**config.mk**
```make
export PLATFORM = asap7
export DESIGN_NAME = bus_responder_flat
export DESIGN_NICKNAME = d
export VERILOG_FILES = /design/src/rtl/bus_responder_pkg.sv /design/src/rtl/bus_responder_if.sv /design/src/rtl/bus_wait_timer.sv /design/src/rtl/bus_responder.sv /design/src/flat_wrapper.sv
export SDC_FILE = /design/constraint.sdc
export NUM_CORES = 1
export LEC_CHECK = 0
export BUFFER_PORTS_ARGS = -buffer_cell BUFx2_ASAP7_75t_R
export CAP_MARGIN = 25
export CORE_MARGIN = 2
export CORE_UTILIZATION = 56
export CORNER = BC
export CTS_BUF_LIST = BUFx16f_ASAP7_75t_R
export CTS_CLUSTER_DIAMETER = 5
export DETAILED_ROUTE_END_ITERATION = 8
export PLACE_DENSITY = 0.82
export SLEW_MARGIN = 20
export SYNTH_ARGS = -nofsm -noshare
export SYNTH_HDL_FRONTEND = slang
export SYNTH_HIERARCHICAL = 1
export SYNTH_MINIMUM_KEEP_SIZE = 0
export SYNTH_SLANG_ARGS = --single-unit
```
**constraint.sdc**
```tcl
# times in ps, capacitances in fF
create_clock -name CLK -period 300 [get_ports CLK]
set_input_delay 15 -clock CLK [delete_from_list [all_inputs] [get_ports CLK]]
set_output_delay 15 -clock CLK [all_outputs]
set_load 2 [all_outputs]
```
**src/rtl/bus_responder_pkg.sv**
```systemverilog
// Shared types and widths for the 8088 minimum-mode bus responder.
package bus_responder_pkg;

  localparam int ADDR_W = 20;
  localparam int DATA_W = 8;
  localparam logic [DATA_W-1:0] FLOAT_DEFAULT = 8'hFF;

  typedef enum logic [2:0] {
    IDLE,
    STROBE,
    REQ,
    INTA,
    HOLD
  } state_t;

  function automatic logic strobes_idle(input logic rd_n, input logic wr_n, input logic inta_n);
    return rd_n & wr_n & inta_n;
  endfunction

endpackage

```
**src/rtl/bus_responder_if.sv**
```systemverilog
// CPU local-bus plus backend req/ack signals seen by the responder.
interface bus_responder_if;
  import bus_responder_pkg::*;

  logic                     ALE;
  logic [DATA_W-1:0]        outAD;
  logic [ADDR_W-DATA_W-1:0] A;
  logic                     RD_n;
  logic                     WR_n;
  logic                     IOM;
  logic                     INTA_n;
  logic [DATA_W-1:0]        inAD;
  logic                     READY;
  logic                     req;
  logic                     req_we;
  logic                     req_io;
  logic [ADDR_W-1:0]        req_addr;
  logic [DATA_W-1:0]        req_wdata;
  logic                     ack;
  logic [DATA_W-1:0]        rdata;
  logic [DATA_W-1:0]        irq_vector;
  logic                     timeout_err;

  modport slave (
    input  ALE, outAD, A, RD_n, WR_n, IOM, INTA_n, ack, rdata, irq_vector,
    output inAD, READY, req, req_we, req_io, req_addr, req_wdata, timeout_err
  );

  modport master (
    output ALE, outAD, A, RD_n, WR_n, IOM, INTA_n, ack, rdata, irq_vector,
    input  inAD, READY, req, req_we, req_io, req_addr, req_wdata, timeout_err
  );

endinterface

```
**src/rtl/bus_wait_timer.sv**
```systemverilog
// Loadable down-counter pair: minimum wait states and backend ack timeout.
module bus_wait_timer #(
  parameter int WAIT_W = 3,
  parameter int TO_W   = 8
) (
  input  logic              clk,
  input  logic              rst_n,
  input  logic              load,
  input  logic              tick,
  input  logic              to_en,
  input  logic [WAIT_W-1:0] wait_init,
  input  logic [TO_W-1:0]   to_init,
  output logic              done,
  output logic              expired
);

  logic [WAIT_W-1:0] wait_cnt_reg;
  logic [TO_W-1:0]   to_cnt_reg;

  always_ff @(posedge clk or negedge rst_n) begin
    if (!rst_n) begin
      wait_cnt_reg <= '0;
      to_cnt_reg   <= '0;
    end else if (load) begin
      wait_cnt_reg <= wait_init;
      to_cnt_reg   <= to_init;
    end else if (tick) begin
      if (wait_cnt_reg != '0)
        wait_cnt_reg <= wait_cnt_reg - 1'b1;
      if (to_en && to_cnt_reg != '0)
        to_cnt_reg <= to_cnt_reg - 1'b1;
    end
  end

  assign done    = (wait_cnt_reg == '0);
  // Expired on the edge where the count would reach zero, so TIMEOUT=N gives N cycles.
  assign expired = (to_cnt_reg[TO_W-1:1] == '0);

endmodule

```
**src/rtl/bus_responder.sv**
```systemverilog
// Target side of the 8088 minimum-mode bus; forwards cycles to a req/ack backend.
// Define BUS_RESPONDER_IO_EN to forward IO cycles; otherwise IO reads float and writes are dropped.
module bus_responder
  import bus_responder_pkg::*;
#(
  parameter int                WAIT_STATES = 0,
  parameter int                TIMEOUT     = 15,
  parameter logic [DATA_W-1:0] FLOAT_VALUE = 8'hFF
) (
  input  logic           CLK,
  input  logic           RESET_n,
  bus_responder_if.slave bus
);

`ifdef BUS_RESPONDER_IO_EN
  localparam logic IO_EN = 1'b1;
`else
  localparam logic IO_EN = 1'b0;
`endif

  state_t            state_reg, state_next;
  logic [ADDR_W-1:0] addr_reg;
  logic              io_reg;
  logic [DATA_W-1:0] in_ad_reg, in_ad_next;
  logic              ready_reg, ready_next;
  logic              req_reg, req_next;
  logic              req_we_reg, req_we_next;
  logic              req_io_reg, req_io_next;
  logic [ADDR_W-1:0] req_addr_reg, req_addr_next;
  logic [DATA_W-1:0] req_wdata_reg, req_wdata_next;
  logic              timeout_err_reg, timeout_err_next;
  logic              inta_cnt_reg, inta_cnt_next;
  logic              ack_seen_reg, ack_seen_next;
  logic              tmr_load, tmr_tick, tmr_to_en;
  logic              wait_done, to_expired;
  logic              got_ack;
  logic              io_drop;

  assign io_drop = io_reg & ~IO_EN;
  assign got_ack = ack_seen_reg | bus.ack;

  bus_wait_timer #(
    .WAIT_W (3),
    .TO_W   (8)
  ) u_timer (
    .clk       (CLK),
    .rst_n     (RESET_n),
    .load      (tmr_load),
    .tick      (tmr_tick),
    .to_en     (tmr_to_en),
    .wait_init (3'(WAIT_STATES)),
    .to_init   (8'(TIMEOUT)),
    .done      (wait_done),
    .expired   (to_expired)
  );

  // Every ALE edge recaptures, so the last address seen before the strobe wins.
  always_ff @(posedge CLK or negedge RESET_n) begin
    if (!RESET_n) begin
      addr_reg <= '0;
      io_reg   <= 1'b0;
    end else if (bus.ALE) begin
      addr_reg <= {bus.A, bus.outAD};
      io_reg   <= bus.IOM;
    end
  end

  always_ff @(posedge CLK or negedge RESET_n) begin
    if (!RESET_n) begin
      state_reg       <= IDLE;
      in_ad_reg       <= FLOAT_DEFAULT;
      ready_reg       <= 1'b1;
      req_reg         <= 1'b0;
      req_we_reg      <= 1'b0;
      req_io_reg      <= 1'b0;
      req_addr_reg    <= '0;
      req_wdata_reg   <= '0;
      timeout_err_reg <= 1'b0;
      inta_cnt_reg    <= 1'b0;
      ack_seen_reg    <= 1'b0;
    end else begin
      state_reg       <= state_next;
      in_ad_reg       <= in_ad_next;
      ready_reg       <= ready_next;
      req_reg         <= req_next;
      req_we_reg      <= req_we_next;
      req_io_reg      <= req_io_next;
      req_addr_reg    <= req_addr_next;
      req_wdata_reg   <= req_wdata_next;
      timeout_err_reg <= timeout_err_next;
      inta_cnt_reg    <= inta_cnt_next;
      ack_seen_reg    <= ack_seen_next;
    end
  end

  always_comb begin
    state_next       = state_reg;
    in_ad_next       = in_ad_reg;
    ready_next       = ready_reg;
    req_next         = req_reg;
    req_we_next      = req_we_reg;
    req_io_next      = req_io_reg;
    req_addr_next    = req_addr_reg;
    req_wdata_next   = req_wdata_reg;
    timeout_err_next = timeout_err_reg;
    inta_cnt_next    = inta_cnt_reg;
    ack_seen_next    = ack_seen_reg;
    tmr_load         = 1'b0;
    tmr_tick         = 1'b0;
    tmr_to_en        = 1'b0;

    case (state_reg)
      IDLE: begin
        if (bus.ALE)
          state_next = STROBE;
      end

      STROBE: begin
        if (!bus.RD_n || !bus.WR_n) begin
          inta_cnt_next = 1'b0;
          if (io_drop) begin
            in_ad_next = FLOAT_VALUE;
            state_next = HOLD;
          end else begin
            // WR_n wins when both strobes are low.
            ready_next     = 1'b0;
            req_next       = 1'b1;
            req_we_next    = ~bus.WR_n;
            req_io_next    = io_reg & IO_EN;
            req_addr_next  = addr_reg;
            req_wdata_next = bus.outAD;
            ack_seen_next  = 1'b0;
            tmr_load       = 1'b1;
            state_next     = REQ;
          end
        end else if (!bus.INTA_n) begin
          state_next = INTA;
        end
      end

      REQ: begin
        tmr_tick  = 1'b1;
        tmr_to_en = ~ack_seen_reg;
        if (bus.ack && !ack_seen_reg) begin
          req_next      = 1'b0;
          ack_seen_next = 1'b1;
          if (!req_we_reg)
            in_ad_next = bus.rdata;
        end
        if (got_ack && wait_done) begin
          ready_next = 1'b1;
          state_next = HOLD;
        end else if (!got_ack && to_expired) begin
          req_next         = 1'b0;
          in_ad_next       = FLOAT_VALUE;
          timeout_err_next = 1'b1;
          ready_next       = 1'b1;
          state_next       = HOLD;
        end
      end

      INTA: begin
        if (!inta_cnt_reg) begin
          in_ad_next    = FLOAT_VALUE;
          inta_cnt_next = 1'b1;
        end else begin
          in_ad_next    = bus.irq_vector;
          inta_cnt_next = 1'b0;
        end
        state_next = HOLD;
      end

      HOLD: begin
        if (strobes_idle(bus.RD_n, bus.WR_n, bus.INTA_n)) begin
          in_ad_next = FLOAT_DEFAULT;
          state_next = IDLE;
        end
      end

      default: state_next = IDLE;
    endcase
  end

  assign bus.inAD        = in_ad_reg;
  assign bus.READY       = ready_reg;
  assign bus.req         = req_reg;
  assign bus.req_we      = req_we_reg;
  assign bus.req_io      = req_io_reg;
  assign bus.req_addr    = req_addr_reg;
  assign bus.req_wdata   = req_wdata_reg;
  assign bus.timeout_err = timeout_err_reg;

endmodule

```
**src/flat_wrapper.sv**
```systemverilog
// flat-port wrapper written by rule: the top's interface ports become plain ports
module bus_responder_flat import bus_responder_pkg::*;
#(
  parameter int                WAIT_STATES = 0,
  parameter int                TIMEOUT     = 15,
  parameter logic [DATA_W-1:0] FLOAT_VALUE = 8'hFF
)
  (CLK, RESET_n, bus_ALE, bus_outAD, bus_A, bus_RD_n, bus_WR_n, bus_IOM, bus_INTA_n, bus_ack, bus_rdata, bus_irq_vector, bus_inAD, bus_READY, bus_req, bus_req_we, bus_req_io, bus_req_addr, bus_req_wdata, bus_timeout_err);
  bus_responder_if bus_i ();
  input  logic CLK;
  input  logic RESET_n;
  input wire logic [$bits(bus_i.ALE)-1:0] bus_ALE;
  input wire logic [$bits(bus_i.outAD)-1:0] bus_outAD;
  input wire logic [$bits(bus_i.A)-1:0] bus_A;
  input wire logic [$bits(bus_i.RD_n)-1:0] bus_RD_n;
  input wire logic [$bits(bus_i.WR_n)-1:0] bus_WR_n;
  input wire logic [$bits(bus_i.IOM)-1:0] bus_IOM;
  input wire logic [$bits(bus_i.INTA_n)-1:0] bus_INTA_n;
  input wire logic [$bits(bus_i.ack)-1:0] bus_ack;
  input wire logic [$bits(bus_i.rdata)-1:0] bus_rdata;
  input wire logic [$bits(bus_i.irq_vector)-1:0] bus_irq_vector;
  output wire logic [$bits(bus_i.inAD)-1:0] bus_inAD;
  output wire logic [$bits(bus_i.READY)-1:0] bus_READY;
  output wire logic [$bits(bus_i.req)-1:0] bus_req;
  output wire logic [$bits(bus_i.req_we)-1:0] bus_req_we;
  output wire logic [$bits(bus_i.req_io)-1:0] bus_req_io;
  output wire logic [$bits(bus_i.req_addr)-1:0] bus_req_addr;
  output wire logic [$bits(bus_i.req_wdata)-1:0] bus_req_wdata;
  output wire logic [$bits(bus_i.timeout_err)-1:0] bus_timeout_err;
  assign bus_i.ALE = bus_ALE;
  assign bus_i.outAD = bus_outAD;
  assign bus_i.A = bus_A;
  assign bus_i.RD_n = bus_RD_n;
  assign bus_i.WR_n = bus_WR_n;
  assign bus_i.IOM = bus_IOM;
  assign bus_i.INTA_n = bus_INTA_n;
  assign bus_i.ack = bus_ack;
  assign bus_i.rdata = bus_rdata;
  assign bus_i.irq_vector = bus_irq_vector;
  assign bus_inAD = bus_i.inAD;
  assign bus_READY = bus_i.READY;
  assign bus_req = bus_i.req;
  assign bus_req_we = bus_i.req_we;
  assign bus_req_io = bus_i.req_io;
  assign bus_req_addr = bus_i.req_addr;
  assign bus_req_wdata = bus_i.req_wdata;
  assign bus_timeout_err = bus_i.timeout_err;
  bus_responder #(.WAIT_STATES(WAIT_STATES), .TIMEOUT(TIMEOUT), .FLOAT_VALUE(FLOAT_VALUE)) u_core (.CLK(CLK), .RESET_n(RESET_n), .bus(bus_i));
endmodule
```
* After elaboration in Yosys (flattened, before gate mapping) *
Index checks and enable logic that the tools add are counted.
W data, S select, Z words.

operators by class
  multiplexer cells = 44
  bitwise gates (word level) = 7
  reductions and logical operators = 30
  $add $sub $neg = 2
  eq/ne operators = 12

operators with widths
  operator               count
  $mux W8                11
  $pmux W8 S4            1
  $mux W3                10
  $mux W1                17
  $reduce_and A4 Y1      4
  $pmux W3 S5            1
  $reduce_bool A2 Y1     5
  $reduce_and A3 Y1      3
  $ne A2 B1 Y1 const B   4
  $pmux W1 S2            4
  $reduce_bool A8 Y1     1
  $sub A8 B1 Y8 const B  1
  $logic_not A7 Y1       1
  $eq A3 B2 Y1 const B   2
  $logic_not A3 Y1       2
  $reduce_and A2 Y1      3
  $logic_and A1 B1 Y1    4
  $logic_not A1 Y1       4
  $ne A2 B2 Y1 const B   2
  $not A1 Y1             4
  $reduce_bool A4 Y1     1
  $eq A3 B1 Y1 const B   1
  $eq A3 B3 Y1 const B   1
  $ne A3 B1 Y1 const B   1
  other kinds (6)        7

storage, ports and cells
  input bits = 44
  flip-flop bits (word level) = 77

* Longest topological paths before layout *
  word-level depth = 6
  mapped depth = 10
  gate-level depth less buffers = 8

* Hierarchy *
Netlist, hierarchy kept.

by module, submodules not included
  module          area each (µm²)  cells an instance  instances
  bus_responder   46.496           318                1
  bus_wait_timer  10.818           79                 1

* Worst setup path before layout *
No wires, ideal clock.

  path type = reg-to-reg
  start point = register u_core.state_reg[1]
  end point = register u_core.u_timer.to_cnt_reg[3]
  clock period less this slack = 234.8 ps
  cell stages (with the launch flop) = 9
  arrival = 228.9 ps
  path buffers = 1
  slack = 65.2 ps
  cell sequence = DFFASRHQNx1 -> INVx2 -> AND3x1 -> BUFx3 -> AND2x2 -> NAND2x1 -> AO21x2 -> OR5x1 -> OA211x2

between the ends
  longest elaborated chain between the ends = 5
  elaborated cells between the ends (all ways) = 10
  classes of those cells = eq/ne: 2; mux: 4; reduce/logical: 4

ends and longest elaborated chain
  what                                 RTL line              text
  from (decl)                          bus_responder.sv:21   state_t state_reg, state_next;
  from (signal assigned)               bus_responder.sv:82   state_reg <= state_next;
  $eq A3 B2 Y1                         bus_responder.sv:112  case (state_reg)
  $mux W1                              bus_responder.sv:112
  named net u_core.tmr_to_en           bus_responder.sv:34   logic tmr_load, tmr_tick, tmr_to_en;
  $logic_and A1 B1 Y1                  bus_wait_timer.sv:30  if (to_en && to_cnt_reg != '0)
  $reduce_bool A2 Y1 (no source line)  --
  $reduce_and A2 Y1 (no source line)   --
  to (signal assigned)                 bus_wait_timer.sv:26  to_cnt_reg <= to_init;
  to (signal assigned)                 bus_wait_timer.sv:31  to_cnt_reg <= to_cnt_reg - 1'b1;
  to (decl)                            bus_wait_timer.sv:18  logic [TO_W-1:0] to_cnt_reg;

The timed path passes the listed nets, and every way through them passes these cells.
A chain may end at the register's enable or synchronous reset.

* Worst setup path in the final report *
  start point = register u_core.state_reg[1]
  end point = register u_core.u_timer.to_cnt_reg[3]

between the ends
  longest elaborated chain between the ends = 5
  elaborated cells between the ends (all ways) = 10
  classes of those cells = eq/ne: 2; mux: 4; reduce/logical: 4

ends and longest elaborated chain
  what                                 RTL line
  $eq A3 B2 Y1                         bus_responder.sv:112
  $mux W1                              bus_responder.sv:112
  $logic_and A1 B1 Y1                  bus_wait_timer.sv:30
  $reduce_bool A2 Y1 (no source line)  --
  $reduce_and A2 Y1 (no source line)   --

Parallel ways exist; a longest one is shown, timed or not.

==> flow_summary.toml <==
[floorplanning]
ios = 85
die_w_um = 14.12
die_area_um2 = 199.3
row_count = 36
core_area_um2 = 97.63
die_height_um = 14.12
floorplan.initialDensity = 0.5871

[grt]
grt-ovfl-total = 0
top_usage_layer = "M2"
grt_pass1_wl_um = 1952
gr-usage-m2 = 0.1577
grtUsageTotal = 0.07442
grt_pass1_vias = 4043
grt_use_m3 = 0.1562
grt_max_degree = 53
m4_usage = 0.02203

[synthesis]
ys_types = 37
yosysWarnings = 34
yosysTopAreaCellShare = 0.5093
synthFlopType = "DFFASRHQNx1"
synth.largest_area_cell = "DFFASRHQNx1"
avgSynthCellArea_um2 = 0.1444
ys_seq_elements = 77
syn_inst = 397
synthArstFlopShare = 1.000
syn-cell-area_um2 = 57.31
ys_seq_area_frac = 0.5093
synthTopCellsByArea = "DFFASRHQNx1, OA21x2, INVx1"

[timing]
max_slew_margin = 0.6791
tightest_slew_ps = 102.7
slew_violations = 0
fin_crit_sh = 0.8763
grt_setup_unrepaired = "false"
fin_skew_ps = 2.664
tns_ps = 0
finalSetupViolations = 0
fin_hold_ws_ps = 1.724
finalCriticalPeriod_ps = 262.9
fmax_mhz = 3804
hold_viol = 0

[cts]
hold_buffers = 32
cts_root_buf = "BUFx16f"
post_cts_resized = 0
numCtsBuffers = 9
cts_tree = "built"
clk_path_buf_depth = 2
htree_levels = 3
clkSinkCount = 77
cts_setup_buffers = 0
clk_pin_slew_ps = 9
clk_latency_ps = 37

[route]
routed_via_density = 6.317
ant_nets = 0
drc = 0
vias = 4239
wl_per_cell_um = 1.808
drt_pass1_iterations = 3
first_iter_violations = 128
routed_wirelength_um = 1213

[finish]
areaGrowthSynthToFinish_pct = 28.19
drive_above_1_share = 0.3606
regArea_um2 = 29.19
antenna_cells = 0
final_cell_mix = "BUFx2, TIEHIx1, DFFASRHQNx1"
nFillCells = 476
nets = 639
layout_commonest_cell = "BUFx2"
multi_input_area_um2 = 22.47

[critical_path]
slowest_delay_ps = 62
rrSetupSlack_ps = 37
critPathKind = "flop to flop"
crit_path_cell_trace = "NAND2x2 > OR3x1 > AO21x2 > INVx4 > INVx1 > BUFx3 > NAND2x1 > AO21x1 > OA211x2"
critPathBufInv = 3
required_ps = 321
cp-end-kind = "flop"
crit_slowest_cell = "DFFASRHQNx1"
critPathLaunchType = "flop"
crit_family = "compound AO/OA/AOI/OAI gates"
crit_fanout = 19
critPathArrivalTime_ps = 284

[pwr]
pwr_density_cell_mw_per_mm2 = 26080
irDropWorstVdd_mv = 8.903
cellLeakagePower_uw = 0.03565

[place]
io_buffer_count = 83
place_hpwl_um = 891.7
gp_congestion = 0.5575

[outcome]
status = "completed"

[worst_hold_path]
min_path_type = "primary input to flop"

[flow_run]
drv_cap = 0
final cells by class:
type / count / area share
clock buffers: 9 / 0.03929
clock inverters: 6 / 0.005358
inverters: 75 / 0.04545
multi-input cells: 220 / 0.3058
flip-flops and latches: 77 / 0.3973
well taps: 72 / 0.02858
tie cells: 89 / 0.05299
repair buffers: 123 / 0.1252
power breakdown:
part / total, µW / leakage (µW) / switching, µW / internal, µW
clock: 445 / 0.00318 / 165 / 279
sequential: 700 / 0.00914 / 116 / 585
combinational: 771 / 0.0233 / 386 / 385
cell families after synthesis:
kind of cell / Yosys count / synth area share
DFF: 77 / 0.5093
xor gates and xnor gates: 2 / 0.005597
and+or+nand+nor: 115 / 0.1877
AOI/OAI and AO/OA: 103 / 0.1987
buffers and inverters: 97 / 0.09641
other: 3 / 0.002289
worst min-delay path, cell delays in order:
cell and delay, ps:
BUFx2 10, BUFx2 12, AO21x1 13
layer usage:
metal / wire length [µm] / part of all wire
M3: 621 / 0.51
M7: 0 / 0
M5: 51 / 0.042
M6: 0 / 0
M4: 124 / 0.10
M2: 415 / 0.34
path summary, 6_finish.rpt:
path,start,to,cells after the start
setup / recovery,u_core/state_reg[1],u_core/u_timer/to_cnt_reg[3],9
hold / removal,bus_A[8],u_core/addr_reg[16],3
setup reg to reg,u_core/state_reg[1],u_core/u_timer/to_cnt_reg[3],9
hold reg to reg,u_core/bus.req,u_core/bus.req,1
max in group asynchronous,RESET_n,u_core/u_timer/wait_cnt_reg[1],3
min in group asynchronous,RESET_n,u_core/bus.req_wdata[4],2
metrics by stage:
step / util / area [µm²] / setup WS, ps / total power, µW / cells
final: 0.7525 / 73.47 / 37.11 / 1916 / 671
after CTS: 0.7525 / 73.47 / 42.80 / 1921 / 671
after detailed placement: 0.6950 / 67.86 / 46.47 / 1467 / 624
after floorplan: - / 61.08 / 65.16 / 1296 / 483
after global placement: 0.6950 / 67.86 / 50.78 / 1449 / 624
after global routing: 0.7525 / 73.47 / 31.29 / 1978 / 671
synth_stat cells (2+ instances only):
library cell and instances:
AOI211x1 2, OA211x2 4, BUFx3 4, NAND2x1 27, AO21x2 10, BUFx6f 4, AND2x2 22, TIEHIx1 2
XNOR2x2 2, AO21x1 31, AOI21x1 5, AO32x1 3, BUFx2 12, OR5x1 4, NOR2x1 24, AO22x1 3
DFFASRHQNx1 77, INVx1 73, AND3x1 10, AND4x1 8, OR3x1 12, AOI221x1 7, OA21x2 32, OAI21x1 5
AND4x2 2
Power figures use the tool's default switching activity.
